==> src/rtl/uart_rx.sv <==
// UART 8N1 receiver: two-flop input synchronizer, mid-bit sampling state machine,
// and a sticky ready flag that holds the last good byte until the next confirmed start.
module uart_rx #(
    parameter int CLK_PER_BIT = 100
) (
    input  logic       clk,
    input  logic       rst,
    input  logic       serial_line,
    output logic       ready,
    output logic [7:0] data,
    output logic       frame_error
);

    localparam int CNT_W = $clog2(CLK_PER_BIT);
    localparam int HALF  = CLK_PER_BIT / 2;
    localparam logic [CNT_W-1:0] HALF_LAST = CNT_W'(HALF - 1);
    localparam logic [CNT_W-1:0] BIT_LAST  = CNT_W'(CLK_PER_BIT - 1);

    typedef enum logic [2:0] {
        ST_IDLE,
        ST_START,
        ST_DATA,
        ST_STOP,
        ST_BREAK
    } state_t;

    state_t           state_q, state_d;
    logic             sync1_q, sync1_d;
    logic             sync2_q, sync2_d;
    logic [CNT_W-1:0] cnt_q, cnt_d;
    logic [2:0]       idx_q, idx_d;
    logic [7:0]       shift_q, shift_d;
    logic             ready_q, ready_d;
    logic [7:0]       data_q, data_d;
    logic             ferr_q, ferr_d;
    logic             rx;

    assign rx = sync2_q;

    always_comb begin
        sync1_d = serial_line;
        sync2_d = sync1_q;
        state_d = state_q;
        cnt_d   = cnt_q;
        idx_d   = idx_q;
        shift_d = shift_q;
        ready_d = ready_q;
        data_d  = data_q;
        ferr_d  = ferr_q;

        case (state_q)
            ST_IDLE: begin
                if (!rx) begin
                    state_d = ST_START;
                    cnt_d   = '0;
                end
            end

            // Half a bit into the start bit: a line still low is a real start, otherwise a glitch.
            ST_START: begin
                if (cnt_q == HALF_LAST) begin
                    cnt_d = '0;
                    if (!rx) begin
                        ready_d = 1'b0;
                        ferr_d  = 1'b0;
                        idx_d   = 3'd0;
                        state_d = ST_DATA;
                    end else begin
                        state_d = ST_IDLE;
                    end
                end else begin
                    cnt_d = cnt_q + CNT_W'(1);
                end
            end

            ST_DATA: begin
                if (cnt_q == BIT_LAST) begin
                    cnt_d          = '0;
                    shift_d[idx_q] = rx;
                    idx_d          = idx_q + 3'd1;
                    if (idx_q == 3'd7) begin
                        state_d = ST_STOP;
                    end
                end else begin
                    cnt_d = cnt_q + CNT_W'(1);
                end
            end

            // Returning to IDLE at mid stop bit leaves half a bit to catch a back-to-back start.
            ST_STOP: begin
                if (cnt_q == BIT_LAST) begin
                    cnt_d = '0;
                    if (rx) begin
                        data_d  = shift_q;
                        ready_d = 1'b1;
                        ferr_d  = 1'b0;
                        state_d = ST_IDLE;
                    end else begin
                        ferr_d  = 1'b1;
                        state_d = ST_BREAK;
                    end
                end else begin
                    cnt_d = cnt_q + CNT_W'(1);
                end
            end

            ST_BREAK: begin
                if (rx) begin
                    state_d = ST_IDLE;
                end
            end

            default: begin
                state_d = ST_IDLE;
            end
        endcase
    end

    always_ff @(posedge clk or posedge rst) begin
        if (rst) begin
            state_q <= ST_IDLE;
            sync1_q <= 1'b1;
            sync2_q <= 1'b1;
            cnt_q   <= '0;
            idx_q   <= 3'd0;
            shift_q <= 8'h00;
            ready_q <= 1'b0;
            data_q  <= 8'h00;
            ferr_q  <= 1'b0;
        end else begin
            state_q <= state_d;
            sync1_q <= sync1_d;
            sync2_q <= sync2_d;
            cnt_q   <= cnt_d;
            idx_q   <= idx_d;
            shift_q <= shift_d;
            ready_q <= ready_d;
            data_q  <= data_d;
            ferr_q  <= ferr_d;
        end
    end

    assign ready       = ready_q;
    assign data        = data_q;
    assign frame_error = ferr_q;

endmodule

==> config.mk <==
export PLATFORM = asap7
export DESIGN_NAME = uart_rx
export DESIGN_NICKNAME = d
export VERILOG_FILES = /design/src/rtl/uart_rx.sv
export SDC_FILE = /design/constraint.sdc
export NUM_CORES = 1
export LEC_CHECK = 0
export BUFFER_PORTS_ARGS = -buffer_cell BUFx2_ASAP7_75t_R
export CORE_AREA = 0.5 0.5 8.3 8.5
export CORNER = TC
export DETAILED_ROUTE_END_ITERATION = 10
export DIE_AREA = 0 0 8.8 9
export SETUP_SLACK_MARGIN = 30.0
export SLEW_MARGIN = 0
export SYNTH_ARGS = -nofsm -noshare
export SYNTH_HDL_FRONTEND = slang
export SYNTH_SLANG_ARGS = --single-unit
==> constraint.sdc <==
# times in ps, capacitances in fF
create_clock -name clk -period 310 [get_ports clk]
set_input_delay 15.5 -clock clk [delete_from_list [all_inputs] [get_ports clk]]
set_output_delay 15.5 -clock clk [all_outputs]
set_load 10 [all_outputs]
# Word level (Yosys, flattened, before mapping)
# Index checks and enable logic that the tools add are counted.
# word_totals
ff_bits	33
in_bits	3
output_inout_bits	10
elab_cells	69
# op_classes
n_addsub	2
n_lt_le_gt_ge	2
eq_ne	15
muxes	28
n_reduce_logical	13
# ops
op	n
$mux 3	10
$mux 7	3
$pmux 7 s3	1
$ne 2x2->1 const B	8
$pmux 3 s5	1
$bwmux 8	1
$reduce_and 4->1	2
$add 7x1->7 const B	1
$eq 7x6->1 const B	1
$eq 7x7->1 const B	1
$mux 1	7
$eq 3x2->1 const B	2
$eq 3x3->1 const B	2
$pmux 3 s2	1
$reduce_and 6->1	1
$reduce_and 5->1	1
$lt 3x4->1 const B	1
$pmux 1 s2	2
$reduce_and 2->1	2
$reduce_bool 2->1	2
$add 3x1->3 const B	1
$demux 1 s3	1
$eq 3x1->1 const B	1
$ge 3x1->1 const B	1
6 further kinds	6

# Longest topological paths before layout
# Gate-level depths: netlist of run 1.
# depth
depth_word	5
mapped_depth	7
depth_no_buf	5

# Worst setup path before layout of run 1
# Ideal clock, no wire load.
# synth_timing
path_kind	register to register
startpoint	reg cnt_q[1]
endpoint	reg shift_q[3]
setup_ps	24.0
arrival_time_ps	275.9
required_ps	286.0
setup_slack_ps	10.2
stages_incl_launch_ff	6
n_path_buf	0
path_cell_list	DFFASRHQNx1 -> OR2x6 -> OR5x2 -> OR3x2 -> OR3x1 -> AOI21x1
# synth_between
elab_chain_cells	2
# synth_lines
item	line	rtl
from (decl)	30	logic [CNT_W-1:0] cnt_q, cnt_d;
from (signal assigned)	134	cnt_q <= cnt_d;
$eq 7x7->1	77	if (cnt_q == BIT_LAST) begin
$reduce_and 2->1 (no source line)	n/a	
to (signal assigned)	136	shift_q <= shift_d;
to (decl)	32	logic [7:0] shift_q, shift_d;
# No other way between the ends.
# A chain may end at the register's enable or synchronous reset.

# Final worst setup path of run 1
# Same ends and word-level chain as after synthesis.

==> impl_metrics.env, run 1 <==
export IMPL_path_class="reg -> reg"
export IMPL_critical_path_required_ps=344
export IMPL_cp_max_fo=7
export IMPL_worstReg2RegStart="cnt_q[1]$_DFFE_PP0P_"
export IMPL_synth_largest_area_cell="DFFASRHQNx1_ASAP7_75t_R"
export IMPL_synth_yosys_seq_area_share_pct=49.0
export IMPL_dr_pass1_iters=2
export IMPL_drt_iter0_drc=17
export IMPL_grt_remaining_overflow=0
export IMPL_final_setup_skew_ps=4.99
export IMPL_finalWorstPathRequiredPeriod_ps=276
export IMPL_end_kind="flip-flop"
export IMPL_synth_area_um2=25.5
export IMPL_rr_endpoint="shift_q[3]$_DFFE_PP0P_"
export IMPL_synth_top_cells_by_area="DFFASRHQNx1_ASAP7_75t_R 49%, NAND2x1_ASAP7_75t_R 7.2%, AOI21x1_ASAP7_75t_R 3.7%"
export IMPL_area_sequential_um2=12.5
export IMPL_post_route_period_util_pct=88.9
export IMPL_die_width_um=8.80
export IMPL_number_of_instances_in_the_placed_design=279
export IMPL_postSynth_asyncResetShare_pct=100
export IMPL_flow_area_growth_from_synthesis_pct=23.7
export IMPL_synthesis_instances=175
export IMPL_track_usage_pct=7.07
export IMPL_io_pin_count=13
export IMPL_most_used_routing_layer="M2"
export IMPL_most_used_standard_cells_in_the_synthesized_netlist="33 x DFFASRHQNx1_ASAP7_75t_R, 21 x INVx1_ASAP7_75t_R, 21 x NAND2x1_ASAP7_75t_R, 10 x OR3x1_ASAP7_75t_R, 9 x OA21x2_ASAP7_75t_R"
export IMPL_cellPowerDensity_nw_per_um2=5430
export IMPL_placement_cell_area_um2=29.7
export IMPL_core_area_um2=60.5
export IMPL_dp_final_hpwl_um=308
export IMPL_hold_class="in -> async"
export IMPL_detail_route_wl_per_cell_um=1.40
export IMPL_stdcell_count=299
export IMPL_power_share_sequential_pct=42.8
export IMPL_clkPwrFrac_pct=52.0
export IMPL_groute_layer_m3_usage_pct=15.1
export IMPL_final_hold_worst_slack_ps=7.67
export IMPL_worst_r2r_setup_slack_ps=34
export IMPL_max_cap_violations=0
export IMPL_drc=0
export IMPL_worstSkewPairLatency_ps=52
export IMPL_grt_m2_usage_pct=15.1
export IMPL_pwr_share_comb_pct=5.1
export IMPL_hold_viol_final=0
export IMPL_layout_cell_area_non_filler_um2=31.6
export IMPL_report_final_slew_viol_count=0
export IMPL_gp_congestion=0.500
export IMPL_grt_first_pass_wirelength_um=708
export IMPL_yosys_most_used_dff="DFFASRHQNx1_ASAP7_75t_R"
export IMPL_grt_pass1_vias=1566
export IMPL_fillerInstances=352
export IMPL_numPortBuffers=12
export IMPL_post_layout_total_power_mw=0.172
export IMPL_unrepaired_setup_endpoints_after_global_routing="yes"
export IMPL_route_vias_total=1756
export IMPL_post_synth_cell_area_avg_um2=0.146
export IMPL_clock_slew_seen_by_the_registers_of_the_worst_setup_and_hold_paths_ps=34
export IMPL_yosys_cell_count_top_type="DFFASRHQNx1_ASAP7_75t_R"
export IMPL_critical_path_slowest_cell="DFFASRHQNx1_ASAP7_75t_R"
export IMPL_cell_internal_pwr_mw=0.120
export IMPL_synth_yosys_warnings=1
export IMPL_post_route_cells_drive_above_1_share_pct=29.5
export IMPL_crit_chain="OR2x6 > OR5x2 > OR3x2 > OR3x1 > AOI21x1"
export IMPL_grt_max_degree=18
export IMPL_tightest_slew_ps=89.8
export IMPL_critical_path_top_delay_family="simple AND/OR/NAND/NOR gates"
export IMPL_cts_inserted_buffers=5
export IMPL_finalSetupViolCount=0
export IMPL_detail_route_vias_per_cell=5.87
export IMPL_switching_share_pct=30.0
export IMPL_timing_critical_path_buf_inv=0
export IMPL_multi_input_area_um2=11.5
export IMPL_starting_density_pct=42.2
export IMPL_synthDominantCellAreaShare_pct=49.0
export IMPL_root_buffer="BUFx2_ASAP7_75t_R"
export IMPL_dieArea_um2=79.2
export IMPL_outcome="finished clean"
export IMPL_clock_tree_from_tritoncts="built"
export IMPL_cts_htree_levels=2
export IMPL_cp_slowest_stage_delay_ps=69
export IMPL_number_of_antenna_repair_diodes=0
export IMPL_final_net_count=243
export IMPL_ys_ff_latch=33
export IMPL_global_route_usage_m4_pct=1.99
export IMPL_final_setup_tns_ps=0
export IMPL_worst_setup_path_start_kind="flip-flop"
export IMPL_max_slew_margin_pct=71.9
export IMPL_standard_cell_row_count=29
export IMPL_achievable_frequency_ghz=3.63
export IMPL_critPathArrivalTime_ps=310
export IMPL_detail_route_antenna_nets=0
export IMPL_power_net_switching_mw=0.0515
export IMPL_die_height_um=9
export IMPL_total_leakage_power_nw=26.1
export IMPL_max_clock_path_buffers=2
export IMPL_vdd_ir_drop_worst_mv=1.46
export IMPL_ys_types=31
export IMPL_detail_route_wirelength_um=419
export IMPL_cts_sink_count=33
export IMPL_r2r_cells=5
routing by layer:
layer / vias to the layer above / wire [µm]
M7: - / 0
M1: 697 / -
M5: 0 / 7
M6: 0 / 0
M2: 981 / 160
M3: 70 / 227
M4: 8 / 24
power groups by stage:
stage / registers, mW / clock network, mW / logic (mW)
finish: 0.0735 / 0.0893 / 0.00882
global route: 0.0735 / 0.0942 / 0.00960
CTS: 0.0735 / 0.0908 / 0.00881
detailed placement: 0.0762 / 0 / 0.00778
global placement: 0.0762 / 0 / 0.00775
floorplan: 0.0760 / 0 / 0.00608
timing repair:
item | in CTS | in global routing
endpoints found under the setup margin | 1 | 12
gates resized for setup | 0 | 2
endpoints found under the hold margin | 9 | 0
setup buffers | 1 | 6
hold buffers | 5 | 0
state kept, by name (all words and copies together), names as in the netlist:
| name | count |
|---|---|
| cnt_q | 7 |
| data | 8 |
| frame_error | 1 |
| idx_q | 3 |
| ready | 1 |
| rx | 1 |
| shift_q | 8 |
| state_q | 3 |
| sync1_q | 1 |
through the flow:
step	util [%]	worst slack (ps)
after global placement	49.1	32.8
after floorplan	-	19.6
after detailed placement	49.1	30.5
after global routing	52.2	29.6
final	52.2	34.3
after CTS	51.3	30.2
worst register-to-register path, delay by kind of cell (launching register included):
family | cells | stage delay (ps)
AO/OA/AOI/OAI | 1 | 15
flip-flops | 1 | 69
AND/OR/NAND/NOR | 4 | 175
cell type report:
type | instances | area share [%]
Clock buffer | 7 | 2.45
Multi-Input combinational cell | 113 | 36.4
Timing Repair Buffer | 33 | 8.45
Clock inverter | 1 | 0.277
Inverter | 21 | 2.91
Tap cell | 58 | 5.36
Sequential cell | 33 | 39.6
Tie cell | 33 | 4.57
kinds of logic after synthesis:
logic type      share of synthesized area [%]
compound gates                           16.8
xor+xnor                                 1.88
buf+inv                                  5.88
flops                                    49.0
other cells                             0.171
simple gates                             26.3
how the worst max path moves through the flow:
stage / start / end / slack (ps) / depth (start not counted)
finish: cnt_q[1]$_DFFE_PP0P_ / shift_q[3]$_DFFE_PP0P_ / 34 / 5
global route: cnt_q[0]$_DFFE_PP0P_ / shift_q[3]$_DFFE_PP0P_ / 30 / 5
CTS: cnt_q[1]$_DFFE_PP0P_ / data[5]$_DFFE_PP0P_ / 30 / 6
detailed placement: cnt_q[3]$_DFFE_PP0P_ / shift_q[3]$_DFFE_PP0P_ / 31 / 5
global placement: cnt_q[3]$_DFFE_PP0P_ / shift_q[3]$_DFFE_PP0P_ / 33 / 5
floorplan: cnt_q[1]$_DFFE_PP0P_ / shift_q[3]$_DFFE_PP0P_ / 20 / 5
layout by cell type (no fill, tap or decap), types with 2 or more instances in the layout:
master                   count
AND2x2_ASAP7_75t_R           8
BUFx2_ASAP7_75t_R           22
AND3x1_ASAP7_75t_R           7
AO32x1_ASAP7_75t_R           5
TIEHIx1_ASAP7_75t_R         33
AOI21x1_ASAP7_75t_R          8
BUFx3_ASAP7_75t_R           15
NOR2x1_ASAP7_75t_R           6
OA21x2_ASAP7_75t_R           9
OR4x1_ASAP7_75t_R            3
XOR2x2_ASAP7_75t_R           2
BUFx10_ASAP7_75t_R           2
DFFASRHQNx1_ASAP7_75t_R     33
OR2x2_ASAP7_75t_R            3
OAI21x1_ASAP7_75t_R          8
AND5x1_ASAP7_75t_R           2
NAND2x1_ASAP7_75t_R         21
INVx1_ASAP7_75t_R           21
AO21x1_ASAP7_75t_R           4
AND4x1_ASAP7_75t_R           6
OR3x1_ASAP7_75t_R           10
No activity file was read; power rests on OpenSTA's default activity.
==> run 2: changes to the inputs <==
REMOVE_ABC_BUFFERS = 1   (was unset)
==> run 2 against run 1 <==
Sequential power about the same. Sequential share of layout area rose by 0.58 points. Critical path depth unchanged. Register-to-register slack about the same. Setup slack got worse by 0.94 ps. Non-clock buffer count shrank 4. Hold slack worse by 3.5 ps. Sequential cell count is the same. Wire length unchanged. Clock skew about the same. Via count is 1.6% lower.
==> impl_metrics.env, run 2 (synthesis gave the netlist of run 1 again) <==
export IMPL_fillerInstances=335
export IMPL_cellPowerDensity_nw_per_um2=5000
export IMPL_numPortBuffers=12
export IMPL_dieArea_um2=79.2
export IMPL_final_setup_tns_ps=0
export IMPL_path_class="reg -> reg"
export IMPL_report_final_slew_viol_count=0
export IMPL_grt_pass1_vias=1598
export IMPL_cts_sink_count=33
export IMPL_achievable_frequency_ghz=3.62
export IMPL_drt_iter0_drc=40
export IMPL_outcome="finished clean"
export IMPL_post_route_period_util_pct=89.2
export IMPL_worst_setup_slack_after_placement_ps=20.9
export IMPL_gp_congestion=0.511
export IMPL_final_setup_skew_ps=5.03
export IMPL_grt_remaining_overflow=0
export IMPL_hold_class="in -> async"
export IMPL_worst_slack_ps=33.4
export IMPL_track_usage_pct=7.22
export IMPL_worst_setup_path_start_kind="flip-flop"
export IMPL_final_net_count=239
export IMPL_cts_inserted_buffers=5
export IMPL_detail_route_vias_per_cell=5.86
export IMPL_detail_route_wirelength_um=419
export IMPL_grt_first_pass_wirelength_um=722
export IMPL_route_vias_total=1728
export IMPL_worstSkewPairLatency_ps=51
export IMPL_starting_density_pct=42.2
export IMPL_post_route_cells_drive_above_1_share_pct=28.3
export IMPL_critical_path_required_ps=343
export IMPL_cts_htree_levels=2
export IMPL_max_cap_violations=0
export IMPL_unrepaired_setup_endpoints_after_global_routing="yes"
export IMPL_dp_final_hpwl_um=300
export IMPL_max_clock_path_buffers=2
export IMPL_worst_r2r_setup_slack_ps=33
export IMPL_finalSetupViolCount=0
export IMPL_clock_tree_from_tritoncts="built"
export IMPL_die_width_um=8.80
export IMPL_vdd_ir_drop_worst_mv=1.15
export IMPL_dr_pass1_iters=2
export IMPL_tightest_slew_ps=125
export IMPL_drc=0
export IMPL_end_kind="flip-flop"
export IMPL_standard_cell_row_count=29
export IMPL_hold_viol_final=0
export IMPL_worstReg2RegStart="cnt_q[3]$_DFFE_PP0P_"
export IMPL_grt_max_degree=21
export IMPL_final_cell_mix="33 x DFFASRHQNx1_ASAP7_75t_R, 33 x TIEHIx1_ASAP7_75t_R, 22 x BUFx2_ASAP7_75t_R"
export IMPL_finalWorstPathRequiredPeriod_ps=277
export IMPL_critPathArrivalTime_ps=309
export IMPL_die_height_um=9
export IMPL_clock_slew_seen_by_the_registers_of_the_worst_setup_and_hold_paths_ps=32
export IMPL_rr_endpoint="shift_q[3]$_DFFE_PP0P_"
export IMPL_cp_max_fo=5
export IMPL_io_pin_count=13
export IMPL_core_area_um2=60.5
export IMPL_total_leakage_power_nw=25.4
export IMPL_max_slew_margin_pct=61.0
export IMPL_flow_area_growth_from_synthesis_pct=21.9
export IMPL_detail_route_antenna_nets=0
export IMPL_r2r_cells=5
export IMPL_number_of_antenna_repair_diodes=0
export IMPL_detail_route_wl_per_cell_um=1.42
export IMPL_root_buffer="BUFx2_ASAP7_75t_R"
## run 2: changes by cell type in the layout (fill, tap and decap cells not counted)
cell / delta
BUFx10_ASAP7_75t_R: -2
BUFx3_ASAP7_75t_R: -4
BUFx6f_ASAP7_75t_R: +1
BUFx8_ASAP7_75t_R: +1
INVx3_ASAP7_75t_R: +1
INVx4_ASAP7_75t_R: -1
## run 2: worst max-delay path, stage by stage (launching register included)
cell                     delay, ps
DFFASRHQNx1_ASAP7_75t_R         77
NAND2x1_ASAP7_75t_R             15
OR5x2_ASAP7_75t_R               65
OR3x2_ASAP7_75t_R               47
OR3x1_ASAP7_75t_R               39
AOI21x1_ASAP7_75t_R             15
## run 2: area by class of cell
| class | instances | area, µm² | area share [%] |
|---|---|---|---|
| well taps | 58 | 1.69 | 5.43 |
| multi-input cells | 113 | 11.5 | 36.9 |
| clock buffers | 7 | 0.612 | 1.97 |
| clock inverters | 1 | 0.0729 | 0.234 |
| tie cells | 33 | 1.44 | 4.64 |
| repair buffers | 29 | 2.39 | 7.68 |
| flip-flops and latches | 33 | 12.5 | 40.2 |
| inverters | 21 | 0.919 | 2.95 |
## run 2: what timing repair did
| item | CTS | global route |
|---|---|---|
| pin swaps | 4 | 2 |
| setup endpoints to repair | 13 | 12 |
| resized for setup | 1 | 1 |
| hold buffers | 4 | 0 |
| setup buffers | 2 | 5 |
| endpoints found under the hold margin | 12 | 0 |
## run 2: power by group
group / internal (mW) / switching [mW] / leakage [nW] / total (mW)
combinational: 0.00183 / 0.00662 / 19.8 / 0.00846
clock: 0.0316 / 0.0420 / 0.725 / 0.0736
sequential: 0.0731 / 0.000506 / 4.91 / 0.0736
total: 0.107 / 0.0491 / 25.4 / 0.156
## run 2: worst max path at each step
| stage | from | end | cells after the start | slack [ps] |
|---|---|---|---|---|
| 2_1_floorplan | cnt_q[1]$_DFFE_PP0P_ | shift_q[3]$_DFFE_PP0P_ | 5 | 10 |
| 3_3_place_gp | cnt_q[0]$_DFFE_PP0P_ | shift_q[3]$_DFFE_PP0P_ | 5 | 24 |
| 3_5_place_dp | cnt_q[1]$_DFFE_PP0P_ | shift_q[3]$_DFFE_PP0P_ | 5 | 21 |
| 4_1_cts | cnt_q[0]$_DFFE_PP0P_ | data[5]$_DFFE_PP0P_ | 6 | 32 |
| 5_1_grt | cnt_q[3]$_DFFE_PP0P_ | shift_q[3]$_DFFE_PP0P_ | 5 | 28 |
| 6_report | cnt_q[3]$_DFFE_PP0P_ | shift_q[3]$_DFFE_PP0P_ | 5 | 33 |
## run 2: per-stage QoR
| step | power, mW | hold WS [ps] | area, µm² | utilization, % | instances |
|---|---|---|---|---|---|
| finish | 0.156 | 4.13 | 31.1 | 51.5 | 295 |
| global route | 0.162 | 4.56 | 31.1 | 51.5 | 295 |
| CTS | 0.158 | 3.77 | 30.6 | 50.6 | 290 |
| detailed placement | 0.0837 | 21.1 | 29.4 | 48.7 | 276 |
| global placement | 0.0837 | 21.0 | 29.4 | 48.7 | 276 |
| floorplan | 0.0819 | 5.12 | 26.3 | - | 200 |
## run 2: routing by layer
layer	part of all wire (%)	routed length [µm]	vias to the layer above	track usage [%]
M2	39	162	966	16.1
M6	0	0	0	0
M5	2.1	9	0	2.08
M7	0	0	-	0
M1	-	-	689	-
M4	5.3	22	13	1.83
M3	53	224	60	15.2
==> run 3: changes to the inputs <==
CORE_AREA = 0.5 0.5 6.4 10.9   (was 0.5 0.5 8.3 8.5)
DIE_AREA = 0 0 6.9 11.4   (was 0 0 8.8 9)
==> run 3 against run 2 <==
Via count grew 0.75%. Clock skew down 0.30 ps. Global-route usage grew 0.30 points. Non-clock buffer count rose by 2. Critical path type unchanged. Largest cell class unchanged. Highest routed layer unchanged.
==> impl_metrics.env, run 3 (synthesis gave the netlist of run 1 again) <==
export IMPL_report_final_slew_viol_count=0
export IMPL_worst_setup_path_start_kind="flip-flop"
export IMPL_hold_class="in -> async"
export IMPL_hold_viol_final=0
export IMPL_max_clock_path_buffers=2
export IMPL_pwr_share_comb_pct=5.5
export IMPL_clock_slew_seen_by_the_registers_of_the_worst_setup_and_hold_paths_ps=29
export IMPL_cellPowerDensity_nw_per_um2=4750
export IMPL_r2r_cells=6
export IMPL_die_height_um=11.4
export IMPL_grt_remaining_overflow=0
export IMPL_drt_iter0_drc=59
export IMPL_total_leakage_power_nw=25.8
export IMPL_finalSetupViolCount=0
export IMPL_critPathArrivalTime_ps=313
export IMPL_most_used_routing_layer="M3"
export IMPL_post_layout_total_power_mw=0.151
export IMPL_achievable_frequency_ghz=3.62
export IMPL_critical_path_required_ps=347
export IMPL_worstSkewPairLatency_ps=50
export IMPL_final_net_count=241
export IMPL_grt_max_degree=27
export IMPL_crit_chain="OR2x6 > OR5x2 > BUFx6f > AO32x1 > OR3x1 > NAND2x1"
export IMPL_final_cell_mix="33 x DFFASRHQNx1_ASAP7_75t_R, 33 x TIEHIx1_ASAP7_75t_R, 23 x BUFx2_ASAP7_75t_R"
export IMPL_global_route_usage_m4_pct=1.72
export IMPL_power_net_switching_mw=0.0455
export IMPL_detail_route_antenna_nets=0
export IMPL_grt_m2_usage_pct=13.1
export IMPL_cell_internal_pwr_mw=0.105
export IMPL_groute_layer_m3_usage_pct=18.2
export IMPL_track_usage_pct=7.52
export IMPL_unrepaired_setup_endpoints_after_global_routing="yes"
export IMPL_io_pin_count=13
export IMPL_cts_htree_levels=2
export IMPL_cts_inserted_buffers=5
export IMPL_finalWorstPathRequiredPeriod_ps=277
export IMPL_dr_pass1_iters=4
export IMPL_post_route_cells_drive_above_1_share_pct=28.6
export IMPL_cts_sink_count=33
export IMPL_detail_route_wirelength_um=445
export IMPL_post_route_period_util_pct=89.2
export IMPL_drc=0
export IMPL_core_area_um2=59.8
export IMPL_flow_area_growth_from_synthesis_pct=24.6
export IMPL_critical_path_top_delay_family="simple AND/OR/NAND/NOR gates"
export IMPL_path_class="reg -> reg"
export IMPL_grt_first_pass_wirelength_um=766
export IMPL_outcome="finished clean"
export IMPL_power_share_sequential_pct=49.0
export IMPL_clkPwrFrac_pct=45.5
export IMPL_cp_slowest_stage_delay_ps=68
export IMPL_max_cap_violations=0
export IMPL_dp_final_hpwl_um=344
export IMPL_starting_density_pct=42.7
export IMPL_cp_max_fo=5
export IMPL_clock_tree_from_tritoncts="built"
export IMPL_dieArea_um2=78.7
export IMPL_root_buffer="BUFx2_ASAP7_75t_R"
export IMPL_number_of_antenna_repair_diodes=0
export IMPL_standard_cell_row_count=38
export IMPL_final_setup_tns_ps=0
export IMPL_route_vias_total=1741
export IMPL_grt_pass1_vias=1715
export IMPL_tightest_slew_ps=101
export IMPL_final_setup_skew_ps=4.74
export IMPL_switching_share_pct=30.1
export IMPL_gp_congestion=0.501
export IMPL_detail_route_vias_per_cell=5.54
export IMPL_critical_path_slowest_cell="DFFASRHQNx1_ASAP7_75t_R"
export IMPL_detail_route_wl_per_cell_um=1.42
export IMPL_numPortBuffers=12
export IMPL_max_slew_margin_pct=68.3
export IMPL_end_kind="flip-flop"
export IMPL_critical_path_cell_count=6
export IMPL_timing_critical_path_buf_inv=1
export IMPL_vdd_ir_drop_worst_mv=3.53
export IMPL_die_width_um=6.90
-- run 3: cell types whose count changed in the layout (fill, tap and decap cells not counted), sizes merged --
cell	delta
BUF	+2
INV	-1
-- run 3: worst paths after layout --
path / start / end / slack, ps
min in group clk: serial_line / sync1_q$_DFF_PP1_ / 13
max reg2reg: cnt_q[0]$_DFFE_PP0P_ / frame_error$_DFFE_PP0P_ / 33
min: rst / shift_q[5]$_DFFE_PP0P_ / 7
min reg2reg: sync1_q$_DFF_PP1_ / rx$_DFF_PP1_ / 46
max in group asynchronous: rst / sync1_q$_DFF_PP1_ / 194
max: cnt_q[0]$_DFFE_PP0P_ / frame_error$_DFFE_PP0P_ / 33
-- run 3: repair_timing --
item / CTS / global route
setup endpoints to repair: 13 / 13
pin swaps: 1 / 1
resized for setup: 1 / 2
setup buffers: 4 / 4
cloned: 0 / 0
hold buffers: 5 / 0
hold endpoints to repair: 8 / 0
-- run 3: cell type report --
cell class                      instances  area [µm²]
Inverter                               21       0.919
Clock buffer                            7       0.612
Tap cell                               76        2.22
Timing Repair Buffer                   31        2.61
Fill cell                             317        28.0
Tie cell                               33        1.44
Multi-Input combinational cell        113        11.5
Sequential cell                        33        12.5
-- run 3: layer usage --
| layer | vias up | wire length, µm |
|---|---|---|
| M6 | 0 | 0 |
| M4 | 16 | 18 |
| M2 | 960 | 134 |
| M3 | 73 | 278 |
| M1 | 692 | - |
| M5 | 0 | 14 |
| M7 | - | 0 |
-- run 3: tightest hold or removal path: cells and delay by family --
| kind | cells | cell delay [ps] |
|---|---|---|
| buffers and inverters | 4 | 77 |
-- run 3: power by group through the flow --
| stage | clock network (mW) | logic, mW | registers [mW] |
|---|---|---|---|
| 4_1_cts | 0.0705 | 0.00819 | 0.0740 |
| 6_report | 0.0687 | 0.00828 | 0.0740 |
| 2_1_floorplan | 0 | 0.00548 | 0.0764 |
| 5_1_grt | 0.0742 | 0.00904 | 0.0740 |
| 3_5_place_dp | 0 | 0.00714 | 0.0765 |
| 3_3_place_gp | 0 | 0.00708 | 0.0765 |
-- run 3: metrics by stage --
stage	util [%]	cells	setup slack, ps	hold WS, ps	cell area [µm²]
2_1_floorplan	-	200	9.97	5.12	26.3
3_3_place_gp	50.1	294	23.9	20.9	30.0
3_5_place_dp	50.1	294	19.8	21.0	30.0
4_1_cts	52.4	310	31.4	5.41	31.4
5_1_grt	53.1	314	27.0	4.84	31.8
6_report	53.1	314	33.4	6.68	31.8
